This run uses the ASAP7 PDK with modified .lib files. The gates' delay, capacitance and power values were changed, so the results differ from those of the original ASAP7. The other PDK files (.lef, .gds, wire RC) are unchanged.

$ cat config.mk
export PLATFORM = asap7
export DESIGN_NAME = mpeg_start_code_scanner_flat
export DESIGN_NICKNAME = d
export VERILOG_FILES = /design/src/rtl/mpeg_start_code_scanner_if.sv /design/src/rtl/mpeg_start_code_scanner.sv /design/src/flat_wrapper.sv
export SDC_FILE = /design/constraint.sdc
export NUM_CORES = 1
export LEC_CHECK = 0
export BUFFER_PORTS_ARGS = -buffer_cell BUFx2_ASAP7_75t_R
export CAP_MARGIN = 20
export CORE_MARGIN = 1
export CORE_UTILIZATION = 58
export CORNER = TC
export CTS_CLUSTER_DIAMETER = 40
export DETAILED_ROUTE_END_ITERATION = 8
export PLACE_DENSITY = 0.86
export REMOVE_ABC_BUFFERS = 1
export SLEW_MARGIN = 5
export SYNTH_ARGS = -nofsm -noshare
export SYNTH_HDL_FRONTEND = slang
export SYNTH_SLANG_ARGS = --single-unit
export TC_NLDM_LIB_FILES = /design/modified/asap7sc7p5t_AO_RVT_TT_nldm_211120.lib /design/modified/asap7sc7p5t_INVBUF_RVT_TT_nldm_220122.lib /design/modified/asap7sc7p5t_OA_RVT_TT_nldm_211120.lib /design/modified/asap7sc7p5t_SIMPLE_RVT_TT_nldm_211120.lib /design/modified/asap7sc7p5t_SEQ_RVT_TT_nldm_220123.lib
$ cat constraint.sdc
# times in ps, capacitances in fF
create_clock -name clk -period 310 [get_ports clk]
set_input_delay 62 -clock clk [delete_from_list [all_inputs] [get_ports clk]]
set_output_delay 62 -clock clk [all_outputs]
set_load 2 [all_outputs]
$ cat src/rtl/mpeg_start_code_scanner_if.sv
// rtl/mpeg_start_code_scanner_if.sv - byte-in / tagged-byte-out bundle for the start-code scanner
interface mpeg_start_code_scanner_if #(
  parameter int CNT_W = 32
);
  logic [7:0]       byte_in;
  logic             byte_in_en;
  logic             stream_end;
  logic [7:0]       byte_out;
  logic             byte_out_en;
  logic             sc_start;
  logic [7:0]       sc_code;
  logic             sc_video;
  logic             done;
  logic [CNT_W-1:0] sc_cnt;
  logic [CNT_W-1:0] video_sc_cnt;

  modport master (
    output byte_in, byte_in_en, stream_end,
    input  byte_out, byte_out_en, sc_start, sc_code, sc_video, done, sc_cnt, video_sc_cnt
  );

  modport slave (
    input  byte_in, byte_in_en, stream_end,
    output byte_out, byte_out_en, sc_start, sc_code, sc_video, done, sc_cnt, video_sc_cnt
  );
endinterface

$ cat src/rtl/mpeg_start_code_scanner.sv
// rtl/mpeg_start_code_scanner.sv - MPEG 00 00 01 xx start-code tagger with 4-byte delay window
module mpeg_start_code_scanner #(
  parameter logic [7:0] VIDEO_LO = 8'hE0,
  parameter logic [7:0] VIDEO_HI = 8'hEF,
  parameter int         CNT_W    = 32
) (
  input logic                       clk,
  input logic                       rst,
  input logic                       clk_en,
  mpeg_start_code_scanner_if.slave  sif
);

  logic [3:0][7:0] win;
  logic [2:0]      fill;
  logic            end_latched;

  logic            accept;
  logic            flush;
  logic            emit;
  logic [7:0]      oldest;
  logic            flag;
  logic            is_video;

  assign accept = sif.byte_in_en && !end_latched;
  assign flush  = end_latched && (fill != 3'd0);
  assign emit   = (accept && (fill == 3'd4)) || flush;

  // Valid bytes sit in win[0..fill-1]; the oldest one is the next to leave.
  always_comb begin
    oldest = win[3];
    case (fill)
      3'd1:    oldest = win[0];
      3'd2:    oldest = win[1];
      3'd3:    oldest = win[2];
      default: oldest = win[3];
    endcase
  end

  // A prefix can only be recognised when three newer bytes are present.
  assign flag     = (fill == 3'd4) && (win[3] == 8'h00) && (win[2] == 8'h00) && (win[1] == 8'h01);
  assign is_video = (win[0] >= VIDEO_LO) && (win[0] <= VIDEO_HI);

  always_ff @(posedge clk) begin
    if (rst) begin
      win              <= '0;
      fill             <= 3'd0;
      end_latched      <= 1'b0;
      sif.byte_out     <= 8'h00;
      sif.byte_out_en  <= 1'b0;
      sif.sc_start     <= 1'b0;
      sif.sc_code      <= 8'h00;
      sif.sc_video     <= 1'b0;
      sif.done         <= 1'b0;
      sif.sc_cnt       <= '0;
      sif.video_sc_cnt <= '0;
    end else begin
      sif.byte_out_en <= 1'b0;
      sif.sc_start    <= 1'b0;
      sif.sc_video    <= 1'b0;
      if (clk_en) begin
        if (emit) begin
          sif.byte_out_en <= 1'b1;
          sif.byte_out    <= oldest;
          sif.sc_start    <= flag;
          if (flag) begin
            sif.sc_code  <= win[0];
            sif.sc_video <= is_video;
            sif.sc_cnt   <= sif.sc_cnt + {{(CNT_W-1){1'b0}}, 1'b1};
            if (is_video)
              sif.video_sc_cnt <= sif.video_sc_cnt + {{(CNT_W-1){1'b0}}, 1'b1};
          end
        end

        // Flush leaves the window in place and just shrinks fill toward the newest byte.
        if (accept) begin
          win  <= {win[2:0], sif.byte_in};
          fill <= (fill == 3'd4) ? 3'd4 : fill + 3'd1;
        end else if (flush) begin
          fill <= fill - 3'd1;
        end

        if (sif.stream_end)
          end_latched <= 1'b1;

        if (end_latched && (fill == 3'd0))
          sif.done <= 1'b1;
      end
    end
  end

endmodule

$ cat src/flat_wrapper.sv
// flat-port wrapper written by rule: the top's interface ports become plain ports
module mpeg_start_code_scanner_flat 
#(
  parameter logic [7:0] VIDEO_LO = 8'hE0,
  parameter logic [7:0] VIDEO_HI = 8'hEF,
  parameter int         CNT_W    = 32
)
  (clk, rst, clk_en, sif_byte_in, sif_byte_in_en, sif_stream_end, sif_byte_out, sif_byte_out_en, sif_sc_start, sif_sc_code, sif_sc_video, sif_done, sif_sc_cnt, sif_video_sc_cnt);
  mpeg_start_code_scanner_if #(.CNT_W(CNT_W)) sif_i ();
  input logic clk;
  input logic rst;
  input logic clk_en;
  input wire logic [$bits(sif_i.byte_in)-1:0] sif_byte_in;
  input wire logic [$bits(sif_i.byte_in_en)-1:0] sif_byte_in_en;
  input wire logic [$bits(sif_i.stream_end)-1:0] sif_stream_end;
  output wire logic [$bits(sif_i.byte_out)-1:0] sif_byte_out;
  output wire logic [$bits(sif_i.byte_out_en)-1:0] sif_byte_out_en;
  output wire logic [$bits(sif_i.sc_start)-1:0] sif_sc_start;
  output wire logic [$bits(sif_i.sc_code)-1:0] sif_sc_code;
  output wire logic [$bits(sif_i.sc_video)-1:0] sif_sc_video;
  output wire logic [$bits(sif_i.done)-1:0] sif_done;
  output wire logic [$bits(sif_i.sc_cnt)-1:0] sif_sc_cnt;
  output wire logic [$bits(sif_i.video_sc_cnt)-1:0] sif_video_sc_cnt;
  assign sif_i.byte_in = sif_byte_in;
  assign sif_i.byte_in_en = sif_byte_in_en;
  assign sif_i.stream_end = sif_stream_end;
  assign sif_byte_out = sif_i.byte_out;
  assign sif_byte_out_en = sif_i.byte_out_en;
  assign sif_sc_start = sif_i.sc_start;
  assign sif_sc_code = sif_i.sc_code;
  assign sif_sc_video = sif_i.sc_video;
  assign sif_done = sif_i.done;
  assign sif_sc_cnt = sif_i.sc_cnt;
  assign sif_video_sc_cnt = sif_i.video_sc_cnt;
  mpeg_start_code_scanner #(.VIDEO_LO(VIDEO_LO), .VIDEO_HI(VIDEO_HI), .CNT_W(CNT_W)) u_core (.clk(clk), .rst(rst), .clk_en(clk_en), .sif(sif_i));
endmodule
$ cat asap7_excerpts/config.mk
# From asap7/config.mk (excerpt)
# A value set with ?= is a default, which the design's own settings replace.
export DONT_USE_CELLS          = *x1p*_ASAP7* *xp*_ASAP7*
export DONT_USE_CELLS          += SDF* ICG*
export IO_PLACER_H             ?= M4
export IO_PLACER_V             ?= M5
export PLACE_DENSITY ?= 0.60
export MIN_ROUTING_LAYER       ?= M2
export MIN_CLK_ROUTING_LAYER   ?= M4
export MAX_ROUTING_LAYER       ?= M7
$ cat asap7_excerpts/tech.lef
# From asap7/lef/asap7_tech_1x_201209.lef (excerpt)
LAYER M2
  TYPE ROUTING ;
  DIRECTION HORIZONTAL ;
  WIDTH 0.018 ;
  PITCH 0.045 0.036 ;
END M2
LAYER M3
  TYPE ROUTING ;
  DIRECTION VERTICAL ;
  PITCH 0.036 ;
  WIDTH 0.018 ;
END M3
LAYER M4
  TYPE ROUTING ;
  DIRECTION HORIZONTAL ;
  PITCH 0.048 ;
  WIDTH 0.024 ;
END M4
LAYER M5
  TYPE ROUTING ;
  DIRECTION VERTICAL ;
  PITCH 0.048 ;
  WIDTH 0.024 ;
END M5
LAYER M6
  TYPE ROUTING ;
  DIRECTION HORIZONTAL ;
  PITCH 0.064 ;
  WIDTH 0.032 ;
END M6
LAYER M7
  TYPE ROUTING ;
  DIRECTION VERTICAL ;
  PITCH 0.064 ;
  WIDTH 0.032 ;
  TYPE ROUTING ;
  DIRECTION VERTICAL ;
END M7
# From asap7/lef/asap7sc7p5t_28_R_1x_220121a.lef (excerpt)
SITE asap7sc7p5t
  CLASS CORE ;
  SIZE 0.054 BY 0.270 ;
END asap7sc7p5t
$ cat asap7_excerpts/setRC.tcl
# From asap7/setRC.tcl (excerpt)
# Resistance in kohm and capacitance in fF, per um of wire. Final timing uses extracted values instead.
set_layer_rc -layer M2 -resistance 4.62311E-02 -capacitance 1.84542E-01
set_layer_rc -layer M3 -resistance 3.63251E-02 -capacitance 1.53955E-01
set_layer_rc -layer M4 -resistance 2.03083E-02 -capacitance 1.89434E-01
set_layer_rc -layer M5 -resistance 1.93005E-02 -capacitance 1.71593E-01
set_layer_rc -layer M6 -resistance 1.18619E-02 -capacitance 1.76146E-01
set_layer_rc -layer M7 -resistance 1.25311E-02 -capacitance 1.47030E-01
set_wire_rc -signal -resistance 3.23151E-02 -capacitance 1.73323E-01
set_wire_rc -clock -resistance 5.13971E-02 -capacitance 1.44549E-01
$ cat asap7_excerpts/modified/cells.lib
/* modified .lib: these are not the original PDK's values */
/* An excerpt, not the whole library; the values are the modified ones that the flow read. Cells:
   for some kinds of gate, the type with the most instances after synthesis of run 1. Some cells of
   the worst setup path after synthesis of run 1 are included. Some of that path's arcs have their
   delay table, with only the index points near the path's slews and loads. Where several tables fit
   an arc's edges, the slowest sets its delay; tables that set no delay on this path are left out.
   The other tables are samples, cut to their first index points. All files have the units and
   conditions of the first. Everything else is left out. */
/* /design/modified/asap7sc7p5t_AO_RVT_TT_nldm_211120.lib (modified) */
library (asap7sc7p5t_AO_RVT_TT_nldm_211120) {
  delay_model : table_lookup;
  capacitive_load_unit (1,ff);
  leakage_power_unit : "1pW";
  time_unit : "1ps";
  voltage_unit : "1V";
  nom_voltage : 0.7;
  lu_table_template (delay_template_7x7_x1) {
    variable_1 : input_net_transition;
    variable_2 : total_output_net_capacitance;
  }
  cell (AO21x1_ASAP7_75t_R) {
    area : 0.08748;
    leakage_power () {
      value : 74.0131;
    }
    pin (Y) {
      direction : output;
      function : "(A1 * A2) + (B)";
      timing () {
        related_pin : "A1";
        timing_sense : positive_unate;
        timing_type : combinational;
        cell_rise (delay_template_7x7_x1) {
          index_1 ("5, 10, 20");
          index_2 ("0.72, 1.44, 2.88");
          values ( \
            "15.3139, 18.3197, 23.7814", \
            "16.3315, 19.3358, 24.7925", \
            "18.2006, 21.2081, 26.6759" \
          );
        }
      }
    }
    pin (A1) {
      direction : input;
      capacitance : 0.589387;
    }
    pin (A2) {
      direction : input;
      capacitance : 0.604221;
    }
    pin (B) {
      direction : input;
      capacitance : 0.604981;
    }
  }
}
/* /design/modified/asap7sc7p5t_INVBUF_RVT_TT_nldm_220122.lib (modified) */
library (asap7sc7p5t_INVBUF_RVT_TT_nldm_211120) {
  lu_table_template (delay_template_7x7_x1) {
    variable_1 : input_net_transition;
    variable_2 : total_output_net_capacitance;
  }
  power_lut_template (power_template_7x7_x1) {
    variable_1 : input_transition_time;
    variable_2 : total_output_net_capacitance;
  }
  cell (BUFx2_ASAP7_75t_R) {
    area : 0.0729;
    leakage_power () {
      value : 76.3986;
    }
    pin (Y) {
      direction : output;
      function : "A";
      timing () {
        related_pin : "A";
        timing_sense : positive_unate;
        timing_type : combinational;
        cell_fall (delay_template_7x7_x1) {
          index_1 ("5, 10");
          index_2 ("2.88, 5.76");
          values ( \
            "16.7838, 20.8888", \
            "18.1153, 22.2207" \
          );
        }
      }
      internal_power () {
        related_pin : "A";
        rise_power (power_template_7x7_x1) {
          index_1 ("5, 10, 20");
          index_2 ("1.44, 2.88, 5.76");
          values ( \
            "0.128607, 0.134757, 0.140311", \
            "0.12591, 0.131549, 0.137838", \
            "0.120295, 0.123895, 0.127933" \
          );
        }
      }
    }
    pin (A) {
      direction : input;
      capacitance : 0.42208;
    }
  }
  cell (BUFx4f_ASAP7_75t_R) {
    area : 0.11664;
    pin (Y) {
      direction : output;
      function : "A";
      timing () {
        related_pin : "A";
        timing_sense : positive_unate;
        timing_type : combinational;
        cell_fall (delay_template_7x7_x1) {
          index_1 ("5, 10");
          index_2 ("2.88, 5.76, 11.52");
          values ( \
            "13.6955, 16.0583, 20.1131", \
            "15.1072, 17.3933, 21.4654" \
          );
        }
      }
    }
    pin (A) {
      direction : input;
      capacitance : 0.79331;
    }
  }
  cell (INVx1_ASAP7_75t_R) {
    area : 0.04374;
    leakage_power () {
      value : 34.2764;
    }
    pin (Y) {
      direction : output;
      function : "!A";
      timing () {
        related_pin : "A";
        timing_sense : negative_unate;
        timing_type : combinational;
        cell_rise (delay_template_7x7_x1) {
          index_1 ("5, 10");
          index_2 ("0.72, 1.44");
          values ( \
            "4.97315, 7.0857", \
            "6.26354, 8.36345" \
          );
        }
      }
    }
    pin (A) {
      direction : input;
      capacitance : 0.588932;
    }
  }
}
/* /design/modified/asap7sc7p5t_OA_RVT_TT_nldm_211120.lib (modified) */
library (asap7sc7p5t_OA_RVT_TT_nldm_211120) {
  lu_table_template (delay_template_7x7_x1) {
    variable_1 : input_net_transition;
    variable_2 : total_output_net_capacitance;
  }
  cell (OA211x2_ASAP7_75t_R) {
    area : 0.11664;
    leakage_power () {
      value : 126.757;
    }
    pin (Y) {
      direction : output;
      function : "(A1 * B * C) + (A2 * B * C)";
      timing () {
        related_pin : "C";
        timing_sense : positive_unate;
        timing_type : combinational;
        when : "(A1 * A2 * B)";
        cell_fall (delay_template_7x7_x1) {
          index_1 ("5, 10, 20");
          index_2 ("1.44, 2.88, 5.76");
          values ( \
            "29.9747, 33.2592, 38.4877", \
            "31.3048, 34.6084, 39.8249", \
            "34.1042, 37.4043, 42.5965" \
          );
        }
      }
    }
    pin (A1) {
      direction : input;
      capacitance : 0.405116;
    }
    pin (A2) {
      direction : input;
      capacitance : 0.429034;
    }
    pin (B) {
      direction : input;
      capacitance : 0.326864;
    }
    pin (C) {
      direction : input;
      capacitance : 0.335697;
    }
  }
}
/* /design/modified/asap7sc7p5t_SIMPLE_RVT_TT_nldm_211120.lib (modified) */
library (asap7sc7p5t_SIMPLE_RVT_TT_nldm_211120) {
  lu_table_template (delay_template_7x7_x1) {
    variable_1 : input_net_transition;
    variable_2 : total_output_net_capacitance;
  }
  power_lut_template (power_template_7x7_x1) {
    variable_1 : input_transition_time;
    variable_2 : total_output_net_capacitance;
  }
  cell (AND2x2_ASAP7_75t_R) {
    area : 0.08748;
    leakage_power () {
      value : 76.3909;
    }
    pin (Y) {
      direction : output;
      function : "(A * B)";
      timing () {
        related_pin : "B";
        timing_sense : positive_unate;
        timing_type : combinational;
        cell_rise (delay_template_7x7_x1) {
          index_1 ("5, 10, 20");
          index_2 ("1.44, 2.88, 5.76");
          values ( \
            "10.8569, 12.8798, 16.4039", \
            "11.7835, 13.8025, 17.314", \
            "13.4905, 15.4946, 19.0165" \
          );
        }
      }
    }
    pin (A) {
      direction : input;
      capacitance : 0.531659;
    }
    pin (B) {
      direction : input;
      capacitance : 0.578954;
    }
  }
  cell (AND4x1_ASAP7_75t_R) {
    area : 0.10206;
    pin (Y) {
      direction : output;
      function : "(A * B * C * D)";
      timing () {
        related_pin : "A";
        timing_sense : positive_unate;
        timing_type : combinational;
        cell_fall (delay_template_7x7_x1) {
          index_1 ("10, 20, 40");
          index_2 ("0.72, 1.44");
          values ( \
            "8.89437, 10.3933", \
            "10.778, 12.2777", \
            "13.3879, 14.9861" \
          );
        }
      }
    }
    pin (A) {
      direction : input;
      capacitance : 0.654082;
    }
    pin (B) {
      direction : input;
      capacitance : 0.607773;
    }
    pin (C) {
      direction : input;
      capacitance : 0.604234;
    }
    pin (D) {
      direction : input;
      capacitance : 0.624557;
    }
  }
  cell (NAND2x1_ASAP7_75t_R) {
    area : 0.08748;
    leakage_power () {
      value : 61.1278;
    }
    pin (Y) {
      direction : output;
      function : "(!A) + (!B)";
      timing () {
        related_pin : "A";
        timing_sense : negative_unate;
        timing_type : combinational;
        cell_rise (delay_template_7x7_x1) {
          index_1 ("5, 10, 20, 40");
          index_2 ("1.44, 2.88, 5.76");
          values ( \
            "10.006, 14.3421, 22.9384", \
            "11.3655, 15.6871, 24.2897", \
            "14.0659, 18.4411, 27.0432", \
            "18.9902, 24.1089, 32.7912" \
          );
        }
      }
    }
    pin (A) {
      direction : input;
      capacitance : 1.15851;
    }
    pin (B) {
      direction : input;
      capacitance : 1.15869;
    }
  }
  cell (NOR2x1_ASAP7_75t_R) {
    area : 0.08748;
    leakage_power () {
      value : 59.9058;
    }
    pin (Y) {
      direction : output;
      function : "(!A * !B)";
      timing () {
        related_pin : "A";
        timing_sense : negative_unate;
        timing_type : combinational;
        cell_rise (delay_template_7x7_x1) {
          index_1 ("5, 10");
          index_2 ("0.72, 1.44");
          values ( \
            "7.50189, 9.76969", \
            "8.71725, 11.003" \
          );
        }
      }
    }
    pin (A) {
      direction : input;
      capacitance : 1.1816;
    }
    pin (B) {
      direction : input;
      capacitance : 1.20027;
    }
  }
  cell (OR3x1_ASAP7_75t_R) {
    area : 0.08748;
    leakage_power () {
      value : 82.9807;
    }
    pin (Y) {
      direction : output;
      function : "(A) + (B) + (C)";
      timing () {
        related_pin : "A";
        timing_sense : positive_unate;
        timing_type : combinational;
        cell_rise (delay_template_7x7_x1) {
          index_1 ("5, 10, 20");
          index_2 ("0.72, 1.44");
          values ( \
            "8.24891, 10.1463", \
            "9.28785, 11.1816", \
            "11.0703, 12.9687" \
          );
        }
      }
    }
    pin (A) {
      direction : input;
      capacitance : 0.585594;
    }
    pin (B) {
      direction : input;
      capacitance : 0.547531;
    }
    pin (C) {
      direction : input;
      capacitance : 0.547815;
    }
  }
  cell (XNOR2x1_ASAP7_75t_R) {
    area : 0.17496;
    pin (Y) {
      direction : output;
      function : "(A * B) + (!A * !B)";
      timing () {
        related_pin : "B";
        timing_sense : positive_unate;
        timing_type : combinational;
        when : "A";
        cell_rise (delay_template_7x7_x1) {
          index_1 ("20, 40, 80");
          index_2 ("0.72, 1.44");
          values ( \
            "17.3499, 18.8917", \
            "20.1868, 21.7963", \
            "24.5244, 26.1928" \
          );
        }
      }
    }
    pin (A) {
      direction : input;
      capacitance : 1.54995;
    }
    pin (B) {
      direction : input;
      capacitance : 1.54668;
    }
  }
  cell (XNOR2x2_ASAP7_75t_R) {
    area : 0.16038;
    leakage_power () {
      value : 104.076;
    }
    pin (Y) {
      direction : output;
      function : "(A * B) + (!A * !B)";
      internal_power () {
        related_pin : "B";
        when : "!A";
        rise_power (power_template_7x7_x1) {
          index_1 ("5, 10, 20");
          index_2 ("1.44, 2.88, 5.76");
          values ( \
            "0.612114, 0.621911, 0.631539", \
            "0.607165, 0.616556, 0.625831", \
            "0.599877, 0.609269, 0.619071" \
          );
        }
      }
    }
    pin (A) {
      direction : input;
      capacitance : 0.992108;
    }
    pin (B) {
      direction : input;
      capacitance : 0.959155;
    }
  }
}
/* /design/modified/asap7sc7p5t_SEQ_RVT_TT_nldm_220123.lib (modified) */
library (asap7sc7p5t_SEQ_RVT_TT_nldm_220123) {
  lu_table_template (delay_template_7x7) {
    variable_1 : input_net_transition;
    variable_2 : total_output_net_capacitance;
  }
  power_lut_template (passive_power_template_7x1) {
    variable_1 : input_transition_time;
  }
  cell (DFFHQNx1_ASAP7_75t_R) {
    area : 0.2916;
    leakage_power () {
      value : 149.329;
    }
    pin (QN) {
      direction : output;
      function : "IQN";
      timing () {
        related_pin : "CLK";
        timing_sense : non_unate;
        timing_type : rising_edge;
        cell_rise (delay_template_7x7) {
          index_1 ("5, 10");
          index_2 ("0.72, 1.44, 2.88");
          values ( \
            "42.197, 46.5827, 53.7254", \
            "43.7502, 48.1407, 55.285" \
          );
        }
      }
    }
    pin (CLK) {
      direction : input;
      capacitance : 0.541199;
      internal_power () {
        when : "(!D * !QN)";
        fall_power (passive_power_template_7x1) {
          index_1 ("5, 10");
          values ( \
            "0.631221, 0.627446" \
          );
        }
      }
    }
    pin (D) {
      direction : input;
      capacitance : 0.637057;
    }
    ff (IQN,IQNN) {
      clocked_on : "CLK";
      next_state : "!D";
    }
  }
}
# results with the modified .lib
# Cells and area after synthesis of run 1, for the excerpt's cell types
# synth_cells_by_type
cell,count,area_um2
DFFHQNx1,120,34.992
INVx1,115,5.030
BUFx2,77,5.613
AND2x2,58,5.074
NAND2x1,44,3.849
OA211x2,43,5.016
XNOR2x2,36,5.774
NOR2x1,25,2.187
AND4x1,24,2.449
OR3x1,21,1.837
AO21x1,16,1.400
XNOR2x1,8,1.400
BUFx4f,2,0.233
types not in the excerpt (20),147,16.680
all cells,736,91.533

# Cell delays on the worst setup path before layout of run 1
# OpenSTA, ideal clock, no wires.
# synth_path_start
kind,input to register
input_arrival_ps,62.0
# synth_path_arcs
cell,arc,edges,in_slew_ps,load_cap_fF,cell_delay_ps
BUFx2,A->Y,fall->fall,0.0,5.74,19.5
OA211x2,C->Y,fall->fall,18.4,1.15,33.0
AND4x1,A->Y,fall->fall,11.8,0.95,9.7
BUFx6f,A->Y,fall->fall,5.6,6.83,14.8
BUFx4f,A->Y,fall->fall,9.7,6.20,17.6
NAND2x1,A->Y,fall->rise,11.7,5.51,24.0
XNOR2x1,B->Y,rise->rise,41.3,0.58,20.0
AND2x2,B->Y,rise->rise,12.5,0.64,11.1
# synth_capture
arrival_time_ps,211.8
required_time_ps,300.2
path_slack_ps,88.4

# results with the modified .lib
==> results by group, run 1 <==
Detailed routing
  • Drt wl/cell: 1.90 µm
  • DRC: 0
  • WL final: 1670 µm
  • Drt first pass iters: 4
  • Initial DRC count: 151
  • Via count: 6202
  • Post-DR vias/cell: 7.05
  • Antenna Nets Post-Route: 0

Global route
  • Vias in the first global route: 5860
  • Grt total ovfl: 0
  • Total track usage: 9.66%
  • First-pass GRT wire length: 2680 µm
  • Pin count of the biggest net entering global routing: 44

Hold path
  • HP Class: input pin to register
  • Hold Path Depth: 2
  • Hold Crit Endpoint: u_core.win[5]$_SDFFE_PP0P_
  • HP Start: sif_byte_in[5]

Cells and area
  • Area Growth Syn to Fin: 9.64%
  • Post-route insts no fill: 880
  • N_diodes: 0
  • Layout net count: 788
  • Ratio of cells with drive above 1 in the final layout: 38.8%

Setup path
  • R2R Setup Slk: 37 ps
  • Kind of critical path: register to register
  • Req. time, crit path: 356 ps
  • Critical Path Fanout Max: 22
  • Critical path origin: u_core.fill[0]$_SDFFE_PP0P_
  • Data arrival, critical path: 319 ps
  • CP startpoint kind: register
  • R2R cell count: 7
  • CP endpoint kind: register
  • Reg-to-reg startpoint: u_core.fill[0]$_SDFFE_PP0P_
  • Reg2Reg Capture Point: u_core.sif.sc_cnt[23]$_SDFFE_PP0P_

Synthesis
  • Most frequent cells after synthesis: DFFHQNx1 (120), INVx1 (115), BUFx2 (77), AND2x2 (58), NAND2x1 (44)
  • Sequential element share of the synthesized area: 38.2%
  • Synth area leaders: DFFHQNx1 (38%), XNOR2x2 (6.3%), BUFx2 (6.1%)
  • Synth Flop Type: DFFHQNx1
  • Distinct cell type count after synthesis: 33
  • Top-count cell post-synth: DFFHQNx1
  • Synth Warn #: 1
  • Synth top area share: 38.2%
  • Seq cells post-synth: 120
  • Avg Cell Area, Syn: 0.124 µm²
  • Synth async-reset ratio: 0%
  • Leading area contributor after synthesis: DFFHQNx1
  • Cell Area, Synth: 91.5 µm²
  • Syn Inst Count: 736

Place
  • IO Port Bufs: 96
  • Pre-CTS setup slack: 47.2 ps
  • HPWL after DPL: 1210 µm
  • Final RePlAce weighted congestion: 0.558
  • Placed cells: 848

STA
  • Peak Freq: 3670 MHz
  • Setup ws final: 37.3 ps
  • Layout Skew: 4.27 ps
  • Setup TNS: 0 ps
  • Worst Tran Pin Value: 104 ps
  • RSZ-0062 raised after global routing: false
  • Final period util: 88.0%
  • Worst rel slew slack: 67.5%
  • Slew Viols, Final: 0
  • Final Setup Violations: 0
  • Post-layout min period: 273 ps
  • Final hold vios: 0

Clock network
  • Worst skew pair latency: 59 ps
  • Hold buffer count at CTS: 0
  • Clock-pin transition on the worst setup and hold timing paths: 12 ps
  • Post-CTS sizing: 0
  • CTS tree: done
  • Worst-case clock buffer depth: 2
  • Clock Sinks: 120
  • CTS Buf Count: 17
  • Clk Tree Root Cell: BUFx4
  • H-tree depth: 4
  • Post-CTS Setup Bufs: 0

Power
  • Leak Pwr: 60.8 nW
  • Peak VDD IR: 3230 µV
  • Power per cell area: 10300 mW/mm²

Floorplanning
  • Initial Utilization: 58.8%
  • Die height: 14.6 µm
  • Row cnt: 46
  • I/O pin total: 97
  • Die area: 212 µm²
  • Core ar.: 156 µm²
  • DIE WIDTH: 14.6 µm

Run
  • Max-Cap Viols: 0

Run status
  • Outcome: finished clean
[state kept, by name (all words and copies together), names as in the netlist, 3 cells and up]
signal and flops:
u_core.win 32, u_core.sif.sc_code 8, u_core.sif.byte_out 8, u_core.sif.sc_cnt 32, u_core.fill 3, u_core.sif.video_sc_cnt 32
[worst max-delay path, cell delays in order, from the launching register on]
cell,delay (ps)
DFFHQNx1,78
NAND3x2,27
OA211x2,26
AND4x1,33
BUFx6f,27
NAND2x1,25
XNOR2x2,27
AND2x2,11
[stage by stage]
step | hold slack (ps) | total power, mW | cell area [µm²] | util [%]
after detailed placement | 48.6 | 0.632 | 95.6 | 61.4
final | 27.1 | 1.04 | 100 | 64.5
after floorplan | 46.1 | 0.616 | 84.6 | -
after CTS | 25.9 | 1.04 | 100 | 64.5
after global placement | 48.3 | 0.631 | 95.6 | 61.4
after global routing | 22.0 | 1.06 | 100 | 64.5
[worst max-delay path by stage]
stage                                               end  slack [ps]  cells after the start
2_1_floorplan        u_core.sif.sc_cnt[23]$_SDFFE_PP0P_         -44                      6
4_1_cts              u_core.sif.sc_cnt[23]$_SDFFE_PP0P_          44                      7
3_3_place_gp   u_core.sif.video_sc_cnt[30]$_SDFFE_PP0P_          52                      7
3_5_place_dp   u_core.sif.video_sc_cnt[30]$_SDFFE_PP0P_          47                      7
5_1_grt              u_core.sif.sc_cnt[23]$_SDFFE_PP0P_          34                      7
6_report             u_core.sif.sc_cnt[23]$_SDFFE_PP0P_          37                      7
[metal layers]
layer | track usage (%) | routed length, µm
M5 | 2.64 | 50
M3 | 20.6 | 863
M7 | 0 | 0
M4 | 3.55 | 157
M2 | 20.0 | 599
M6 | 0 | 0
[power by group]
part	leakage, nW	internal (mW)	total [mW]	switching [mW]
registers	17.2	0.525	0.538	0.0131
logic	39.7	0.0433	0.0828	0.0395
clock network	3.91	0.202	0.415	0.212
total	60.8	0.770	1.04	0.265
[cells in the final DEF, fill, tap and decap left out, types with 2 or more instances in the layout]
cell type,netlist,routed
AND3x1,40,40
XNOR2x2,36,36
AOI21x1,6,6
OR2x2,11,11
BUFx5,0,2
DFFHQNx1,120,120
AND2x2,58,58
OA21x2,12,12
INVx1,115,114
OA211x2,43,43
BUFx3,6,10
OR5x1,6,6
NOR2x1,25,25
BUFx6f,4,3
AO22x1,7,7
OR4x1,7,7
NAND2x1,44,44
AOI211x1,2,2
AO21x1,16,16
AO221x1,8,8
INVx6,0,2
OR3x1,21,21
INVx3,0,4
INVx2,0,2
INVx4,0,2
BUFx10,0,16
NOR3x1,6,6
BUFx2,77,96
AND5x1,15,15
OAI21x1,8,8
NAND3x1,4,4
XNOR2x1,8,8
AND4x1,24,24
INVx5,0,4
[area by class of cell]
cell class / instances / area [µm²]
Timing Repair Buffer: 109 / 8.31
Clock inverter: 13 / 1.17
Clock buffer: 19 / 3.60
Multi-Input combinational cell: 412 / 44.6
Tap cell: 92 / 2.68
Inverter: 115 / 5.04
Fill cell: 778 / 55.2
Sequential cell: 120 / 35.0
[cell families (layout without fill, tap and decap cells)]
family                    count (synthesis)  count (layout)  share of synthesized area, %
xor gates and xnor gates                 44              44                          7.84
AOI/OAI and AO/OA                       103             103                          13.0
buffers and inverters                   204             256                          13.1
DFF                                     120             120                          38.2
and+or+nand+nor                         265             265                          27.8
No activity file was read; power rests on OpenSTA's default activity.
==> run 2, diff against run 1 <==
--- a/config.mk
+++ b/config.mk
@@ -8,11 +8,12 @@
 export BUFFER_PORTS_ARGS = -buffer_cell BUFx2_ASAP7_75t_R
 export CAP_MARGIN = 20
 export CORE_MARGIN = 1
-export CORE_UTILIZATION = 58
+export CORE_UTILIZATION = 60
 export CORNER = TC
+export CTS_BUF_LIST = BUFx4_ASAP7_75t_R
 export CTS_CLUSTER_DIAMETER = 40
 export DETAILED_ROUTE_END_ITERATION = 8
-export PLACE_DENSITY = 0.86
+export PLACE_DENSITY = 0.88
 export REMOVE_ABC_BUFFERS = 1
 export SLEW_MARGIN = 5
 export SYNTH_ARGS = -nofsm -noshare
# results with the modified .lib
==> run 2 against run 1 <==
- cell count is 0.45% lower
- routed wire length is 1.9% lower
- first-iteration DRC count is 9.9% lower
- register-to-register slack worse by 6 ps
- non-clock buffer count is 2 lower
- sequential power is 1% lower
- combinational power is 1% lower
- utilization is 1.3 points higher
- critical endpoint is now u_core.sif.sc_cnt[3]$_SDFFE_PP0P_
- highest routed layer unchanged
==> results by group, run 2 (synthesis gave the netlist of run 1 again) <==
Detailed routing
  • Drt wl/cell: 1.87 µm (was 1.90 µm)
  • Antenna Nets Post-Route: 0 (unchanged)
  • M4 WL: 154 µm (was 157 µm)
  • DR WL M3: 842 µm (was 863 µm)
  • Via count: 6193 (was 6202)
  • WL final: 1640 µm (was 1670 µm)
  • Highest metal used: M5 (unchanged)
  • DRC: 0 (unchanged)
  • Initial DRC count: 136 (was 151)
  • Post-DR vias/cell: 7.07 (was 7.05)
  • Drt first pass iters: 3 (was 4)
  • Routed length on M2: 585 µm (was 599 µm)

Power
  • Switching power share of the total: 27.6% (was 25.6%)
  • Seq pwr share: 58.3% (was 51.9%)
  • Leak Pwr: 58.5 nW (was 60.8 nW)
  • Clk pwr share: 32.7% (was 40.1%)
  • P_sw: 0.251 mW (was 0.265 mW)
  • Cell Int Power: 0.660 mW (was 0.770 mW)
  • Total Power: 0.911 mW (was 1.04 mW)
  • Peak VDD IR: 2960 µV (was 3230 µV)
  • Power per cell area: 9260 mW/mm² (was 10300 mW/mm²)
  • Comb pwr share: 9.0% (was 8.0%)

Setup path
  • Critical path origin: u_core.fill[0]$_SDFFE_PP0P_ (unchanged)
  • Req. time, crit path: 355 ps (was 356 ps)
  • Data arrival, critical path: 323 ps (was 319 ps)
  • Worst Setup EP: u_core.sif.sc_cnt[3]$_SDFFE_PP0P_ (was u_core.sif.sc_cnt[23]$_SDFFE_PP0P_)
  • CP endpoint kind: register (unchanged)
  • Worst-path cell with the longest stage delay: DFFHQNx1 (unchanged)
  • Kind of critical path: register to register (unchanged)
  • R2R Setup Slk: 31 ps (was 37 ps)
  • Reg2Reg Capture Point: u_core.sif.sc_cnt[3]$_SDFFE_PP0P_ (was u_core.sif.sc_cnt[23]$_SDFFE_PP0P_)
  • CP startpoint kind: register (unchanged)
  • Reg-to-reg startpoint: u_core.fill[0]$_SDFFE_PP0P_ (unchanged)
  • Crit path cell chain: NAND3x2, OA211x2, AND4x1, BUFx6f, NAND2x1, XNOR2x1, AND2x2 (was NAND3x2, OA211x2, AND4x1, BUFx6f, NAND2x1, XNOR2x2, AND2x2)
  • R2R cell count: 7 (unchanged)
  • Critical path's largest stage delay: 82 ps (was 78 ps)
  • Critical Path Fanout Max: 46 (was 22)

Cells and area
  • Fill cells: 712 (was 778)
  • Ratio of cells with drive above 1 in the final layout: 38.7% (was 38.8%)
  • Layout net count: 786 (was 788)
  • Area Growth Syn to Fin: 7.52% (was 9.64%)
  • Commonest non-fill, non-tap cells in the layout: DFFHQNx1 (120), INVx1 (114), BUFx2 (96) (unchanged)
  • Biggest regs: u_core.sif.sc_cnt (32), u_core.sif.video_sc_cnt (32), u_core.win (32) (unchanged)
  • Commonest non-fill, non-tap cell in the layout: DFFHQNx1 (unchanged)
  • N_diodes: 0 (unchanged)

STA
  • RSZ-0062 raised after global routing: false (unchanged)
  • Worst Tran Pin Value: 152 ps (was 104 ps)
  • Layout Skew: 3.69 ps (was 4.27 ps)
  • Final hold vios: 0 (unchanged)
  • Final period util: 89.9% (was 88.0%)
  • Peak Freq: 3590 MHz (was 3670 MHz)
  • Worst rel slew slack: 52.4% (was 67.5%)
  • Final Setup Violations: 0 (unchanged)
  • Setup TNS: 0 ps (unchanged)
  • Post-layout min period: 279 ps (was 273 ps)
  • Slew Viols, Final: 0 (unchanged)

Hold path
  • HP Class: input pin to register (unchanged)

Global route
  • Pin count of the biggest net entering global routing: 67 (was 44)
  • First-pass GRT wire length: 2670 µm (was 2680 µm)
  • Grt total ovfl: 0 (unchanged)
  • Vias in the first global route: 5925 (was 5860)
  • Total track usage: 9.74% (was 9.66%)

Floorplanning
  • DIE WIDTH: 14.4 µm (was 14.6 µm)
  • Row cnt: 45 (was 46)
  • Die height: 14.4 µm (was 14.6 µm)
  • I/O pin total: 97 (unchanged)
  • Die area: 206 µm² (was 212 µm²)
  • Initial Utilization: 61.2% (was 58.8%)
  • Core ar.: 150 µm² (was 156 µm²)

Clock network
  • CTS Buf Count: 17 (unchanged)
  • Post-CTS sizing: 0 (unchanged)
  • Worst-case clock buffer depth: 2 (unchanged)
  • CTS tree: done (unchanged)
  • Clock-pin transition on the worst setup and hold timing paths: 19 ps (was 12 ps)
  • H-tree depth: 4 (unchanged)
  • Hold buffer count at CTS: 0 (unchanged)
  • Clock Sinks: 120 (unchanged)
  • Clk Tree Root Cell: BUFx4 (unchanged)
  • Post-CTS Setup Bufs: 0 (unchanged)
  • Worst skew pair latency: 55 ps (was 59 ps)

Run
  • Max-Cap Viols: 0 (unchanged)

Run status
  • Outcome: finished clean (unchanged)

Place
  • HPWL after DPL: 1200 µm (was 1210 µm)
  • IO Port Bufs: 96 (unchanged)
  • Final RePlAce weighted congestion: 0.542 (was 0.558)
==> run 2: power by group through the flow <==
stage | clock network, mW | logic, mW | registers, mW
floorplan | 0 | 0.0672 | 0.549
global placement | 0 | 0.0801 | 0.550
detailed placement | 0 | 0.0814 | 0.550
CTS | 0.299 | 0.0817 | 0.532
global route | 0.315 | 0.0855 | 0.531
finish | 0.298 | 0.0818 | 0.531
==> run 2: stage by stage <==
step / util [%] / cells / hold WS, ps / area [µm²] / setup slack [ps]
floorplan: - / 647 / 46.1 / 84.6 / -44.2
global placement: 63.7 / 844 / 48.5 / 95.2 / 43.1
detailed placement: 63.7 / 844 / 48.5 / 95.2 / 35.7
CTS: 65.8 / 876 / 28.9 / 98.4 / 34.8
global route: 65.8 / 876 / 25.3 / 98.4 / 21.3
finish: 65.8 / 876 / 29.6 / 98.4 / 31.2
==> run 2: worst min-delay path by stage <==
stage / from / slack, ps / depth (start not counted) / end
global placement: u_core.sif.done$_SDFFE_PP0P_ / 48 / 1 / u_core.sif.done$_SDFFE_PP0P_
finish: sif_byte_in[6] / 30 / 2 / u_core.win[6]$_SDFFE_PP0P_
floorplan: u_core.sif.done$_SDFFE_PP0P_ / 46 / 1 / u_core.sif.done$_SDFFE_PP0P_
CTS: sif_byte_in[6] / 29 / 2 / u_core.win[6]$_SDFFE_PP0P_
global route: sif_byte_in[6] / 25 / 2 / u_core.win[6]$_SDFFE_PP0P_
detailed placement: u_core.sif.done$_SDFFE_PP0P_ / 48 / 1 / u_core.sif.done$_SDFFE_PP0P_
==> run 2: routing by layer <==
layer | vias to the layer above | track usage (%)
M5 | 0 | 3.37
M3 | 359 | 20.5
M1 | 2451 | -
M7 | - | 0
M4 | 76 | 3.06
M6 | 0 | 0
M2 | 3307 | 20.4
==> run 2: worst max-delay path: cells and delay by family (launching register included) <==
family          cells  cell delay, ps
compound gates      1              42
xor+xnor            1              22
buf+inv             1              23
flops               1              82
simple gates        4              82
==> run 2: area by class of cell <==
class	count	area (µm²)	area share [%]
clock inverter	15	1.44	1.47
timing repair buffer	107	8.02	8.15
inverter	115	5.04	5.13
tap	90	2.62	2.67
clock buffer	17	1.74	1.76
multi-input combinational	412	44.6	45.3
sequential	120	35.0	35.6
==> run 3, diff against run 2 <==
--- a/config.mk
+++ b/config.mk
@@ -5,15 +5,15 @@
 export SDC_FILE = /design/constraint.sdc
 export NUM_CORES = 1
 export LEC_CHECK = 0
+export ABC_AREA = 1
 export BUFFER_PORTS_ARGS = -buffer_cell BUFx2_ASAP7_75t_R
 export CAP_MARGIN = 20
 export CORE_MARGIN = 1
 export CORE_UTILIZATION = 60
 export CORNER = TC
-export CTS_BUF_LIST = BUFx4_ASAP7_75t_R
 export CTS_CLUSTER_DIAMETER = 40
 export DETAILED_ROUTE_END_ITERATION = 8
-export PLACE_DENSITY = 0.88
+export PLACE_DENSITY = 0.87
 export REMOVE_ABC_BUFFERS = 1
 export SLEW_MARGIN = 5
 export SYNTH_ARGS = -nofsm -noshare
# results with the modified .lib
==> run 3 against run 2 <==
- via count is 23% higher
- die area is 17% higher
- critical endpoint is now u_core.sif.video_sc_cnt[28]$_SDFFE_PP0P_
- total power is 15% higher
- utilization is 1.7 points higher
- clock-buffer cell count is 2 higher
- sequential power is 2% higher
- area after synthesis is 20% higher
- highest routed layer unchanged
- final area is 22% higher
==> results by group, run 3 <==
Hold path
  • Hold Crit Endpoint: u_core.win[1]$_SDFFE_PP0P_ (was u_core.win[6]$_SDFFE_PP0P_)
  • HP Class: input pin to register (unchanged)
  • HP Start: sif_byte_in[1] (was sif_byte_in[6])
  • Hold Path Depth: 2 (unchanged)

Setup path
  • Critical Path Fanout Max: 23 (was 46)
  • Worst-path cell with the longest stage delay: DFFHQNx1 (unchanged)
  • Req. time, crit path: 357 ps (was 355 ps)
  • R2R Setup Slk: 46 ps (was 31 ps)
  • Data arrival, critical path: 311 ps (was 323 ps)
  • CP startpoint kind: register (unchanged)
  • Reg-to-reg startpoint: u_core.fill[2]$_SDFFE_PP0P_ (was u_core.fill[0]$_SDFFE_PP0P_)
  • CP endpoint kind: register (unchanged)
  • Crit path cell chain: INVx2, AND3x4, NAND2x1, OAI21x1, BUFx6f, AND3x1, BUFx6f, INVx1, OAI21x1, AND2x2 (was NAND3x2, OA211x2, AND4x1, BUFx6f, NAND2x1, XNOR2x1, AND2x2)
  • Critical path's largest stage delay: 64 ps (was 82 ps)
  • Kind of critical path: register to register (unchanged)
  • R2R cell count: 10 (was 7)
  • Reg2Reg Capture Point: u_core.sif.video_sc_cnt[28]$_SDFFE_PP0P_ (was u_core.sif.sc_cnt[3]$_SDFFE_PP0P_)

Cells and area
  • Commonest non-fill, non-tap cells in the layout: INVx1 (149), AND2x2 (130), DFFHQNx1 (120) (was DFFHQNx1 (120), INVx1 (114), BUFx2 (96))
  • Biggest regs: u_core.sif.sc_cnt (32), u_core.sif.video_sc_cnt (32), u_core.win (32) (unchanged)
  • Sequential cell area: 35.0 µm² (unchanged)
  • Layout net count: 1021 (was 786)
  • Commonest non-fill, non-tap cell in the layout: INVx1 (was DFFHQNx1)
  • Fill cells: 965 (was 712)
  • Multi-input combinational cell area: 62.9 µm² (was 44.6 µm²)
  • Ratio of cells with drive above 1 in the final layout: 37.4% (was 38.7%)
  • N_diodes: 0 (unchanged)
  • Fin area: 121 µm² (was 98.4 µm²)
  • Area Growth Syn to Fin: 9.32% (was 7.52%)

Detailed routing
  • Drt first pass iters: 3 (unchanged)
  • Initial DRC count: 129 (was 136)
  • Via count: 7621 (was 6193)
  • Post-DR vias/cell: 6.82 (was 7.07)
  • DRC: 0 (unchanged)
  • WL final: 1990 µm (was 1640 µm)
  • Antenna Nets Post-Route: 0 (unchanged)
  • Drt wl/cell: 1.78 µm (was 1.87 µm)

Global route
  • Vias in the first global route: 7072 (was 5925)
  • Grt total ovfl: 0 (unchanged)
  • First-pass GRT wire length: 3280 µm (was 2670 µm)
  • Total track usage: 10.3% (was 9.74%)
  • Pin count of the biggest net entering global routing: 54 (was 67)

Clock network
  • Clock Sinks: 120 (unchanged)
  • Worst-case clock buffer depth: 2 (unchanged)
  • Post-CTS sizing: 0 (unchanged)
  • H-tree depth: 4 (unchanged)
  • Clk Tree Root Cell: BUFx4 (unchanged)
  • CTS Buf Count: 17 (unchanged)
  • Post-CTS Setup Bufs: 0 (unchanged)
  • Hold buffer count at CTS: 0 (unchanged)
  • Worst skew pair latency: 59 ps (was 55 ps)
  • CTS tree: done (unchanged)
  • Clock-pin transition on the worst setup and hold timing paths: 11 ps (was 19 ps)

Place
  • Placement Cell Area: 116 µm² (was 95.2 µm²)
  • IO Port Bufs: 96 (unchanged)
  • HPWL after DPL: 1500 µm (was 1200 µm)
  • Pre-CTS setup slack: 48.9 ps (was 35.7 ps)
  • Final RePlAce weighted congestion: 0.572 (was 0.542)

STA
  • Final hold vios: 0 (unchanged)
  • Slew Viols, Final: 0 (unchanged)
  • Peak Freq: 3790 MHz (was 3590 MHz)
  • Final Setup Violations: 0 (unchanged)
  • Post-layout min period: 264 ps (was 279 ps)
  • Setup ws final: 46.4 ps (was 31.2 ps)
  • Layout Skew: 4.35 ps (was 3.69 ps)
  • Setup TNS: 0 ps (unchanged)
  • Worst rel slew slack: 58.1% (was 52.4%)
  • Worst Tran Pin Value: 134 ps (was 152 ps)
  • RSZ-0062 raised after global routing: false (unchanged)
  • Final period util: 85.0% (was 89.9%)
  • Hold WS: 27.1 ps (was 29.6 ps)

Floorplanning
  • I/O pin total: 97 (unchanged)
  • Die area: 242 µm² (was 206 µm²)
  • Core ar.: 179 µm² (was 150 µm²)
  • Initial Utilization: 61.7% (was 61.2%)
  • Die height: 15.6 µm (was 14.4 µm)
  • Row cnt: 49 (was 45)
  • DIE WIDTH: 15.6 µm (was 14.4 µm)

Synthesis
  • Synth area leaders: DFFHQNx1 (32%), AND2x2 (10%), OAI21x1 (8.6%) (was DFFHQNx1 (38%), XNOR2x2 (6.3%), BUFx2 (6.1%))
  • Synth Flop Type: DFFHQNx1 (unchanged)
  • Most frequent cells after synthesis: INVx1 (150), AND2x2 (130), DFFHQNx1 (120), OAI21x1 (81), AND3x1 (73) (was DFFHQNx1 (120), INVx1 (115), BUFx2 (77), AND2x2 (58), NAND2x1 (44))
  • Synth top area share: 31.7% (was 38.2%)
  • Seq cells post-synth: 120 (unchanged)
  • Synth Warn #: 1 (unchanged)
  • Top-count cell post-synth: INVx1 (was DFFHQNx1)
  • Leading area contributor after synthesis: DFFHQNx1 (unchanged)
  • Syn Inst Count: 948 (was 736)
  • Distinct cell type count after synthesis: 26 (was 33)
  • Avg Cell Area, Syn: 0.116 µm² (was 0.124 µm²)
  • Cell Area, Synth: 110 µm² (was 91.5 µm²)
  • Sequential element share of the synthesized area: 31.7% (was 38.2%)
  • Synth async-reset ratio: 0% (unchanged)

Power
  • Peak VDD IR: 3180 µV (was 2960 µV)
  • Power per cell area: 8710 mW/mm² (was 9260 mW/mm²)
  • Total Power: 1.05 mW (was 0.911 mW)
  • Leak Pwr: 73.1 nW (was 58.5 nW)

Run
  • Max-Cap Viols: 0 (unchanged)

Run status
  • Outcome: finished clean (unchanged)
## run 3: changes by cell type in the layout (fill, tap and decap cells not counted), moves of 33 or more
| cell | delta |
|---|---|
| OAI21x1 | +73 |
| AND2x2 | +72 |
| AOI21x1 | +51 |
| XOR2x2 | +46 |
| OA21x2 | +37 |
| XNOR2x2 | -36 |
| INVx1 | +35 |
| OA211x2 | -34 |
| AND3x1 | +33 |
## run 3: final cells by class
class | count | share of cell area (%)
Tap cell | 98 | 2.37
Clock inverter | 12 | 0.750
Clock buffer | 19 | 2.99
Multi-Input combinational cell | 607 | 52.2
Timing Repair Buffer | 109 | 7.04
Sequential cell | 120 | 29.0
Inverter | 153 | 5.60
## run 3: per-layer routing
metal | vias up | GRT usage [%] | part of all wire (%) | wire, µm
M1 | 3124 | - | - | -
M2 | 4052 | 23.4 | 39 | 785
M3 | 384 | 21.0 | 50 | 998
M4 | 61 | 3.18 | 8.3 | 166
M5 | 0 | 2.22 | 2.2 | 43
M6 | 0 | 0 | 0 | 0
M7 | - | 0 | 0 | 0
## run 3: cell families after synthesis
| group | Yosys count | synth area share, % |
|---|---|---|
| AO/OA/AOI/OAI | 231 | 23.6 |
| XOR/XNOR | 46 | 6.69 |
| buffers and inverters | 221 | 11.2 |
| flip-flops | 120 | 31.7 |
| AND/OR/NAND/NOR | 330 | 26.8 |
## run 3: worst max-delay path by stage
stage / startpoint / to / slack (ps) / depth (start not counted)
4_1_cts: u_core.fill[2]$_SDFFE_PP0P_ / u_core.sif.video_sc_cnt[28]$_SDFFE_PP0P_ / 51 / 10
3_3_place_gp: clk_en / u_core.sif.video_sc_cnt[29]$_SDFFE_PP0P_ / 51 / 11
6_report: u_core.fill[2]$_SDFFE_PP0P_ / u_core.sif.video_sc_cnt[28]$_SDFFE_PP0P_ / 46 / 10
3_5_place_dp: clk_en / u_core.sif.video_sc_cnt[28]$_SDFFE_PP0P_ / 49 / 11
2_1_floorplan: u_core.fill[1]$_SDFFE_PP0P_ / u_core.sif.sc_cnt[10]$_SDFFE_PP0P_ / -31 / 7
5_1_grt: u_core.fill[2]$_SDFFE_PP0P_ / u_core.sif.video_sc_cnt[31]$_SDFFE_PP0P_ / 39 / 10
## run 3: stage by stage
stage	utilization, %	cells
floorplan	-	880
global placement	65.0	1087
detailed placement	65.0	1087
CTS	67.5	1118
global route	67.5	1118
finish	67.5	1118
## run 3: critical path: cells and delay by family (launching register included)
family	cells	cell delay, ps
AOI/OAI and AO/OA	2	34
and+or+nand+nor	4	54
buffers and inverters	4	87
DFF	1	64
## run 3: power by group
group	internal, mW	leakage (nW)	switching (mW)
clock network	0.194	3.64	0.202
logic	0.0563	52.2	0.0585
registers	0.528	17.2	0.0111
total	0.779	73.1	0.272
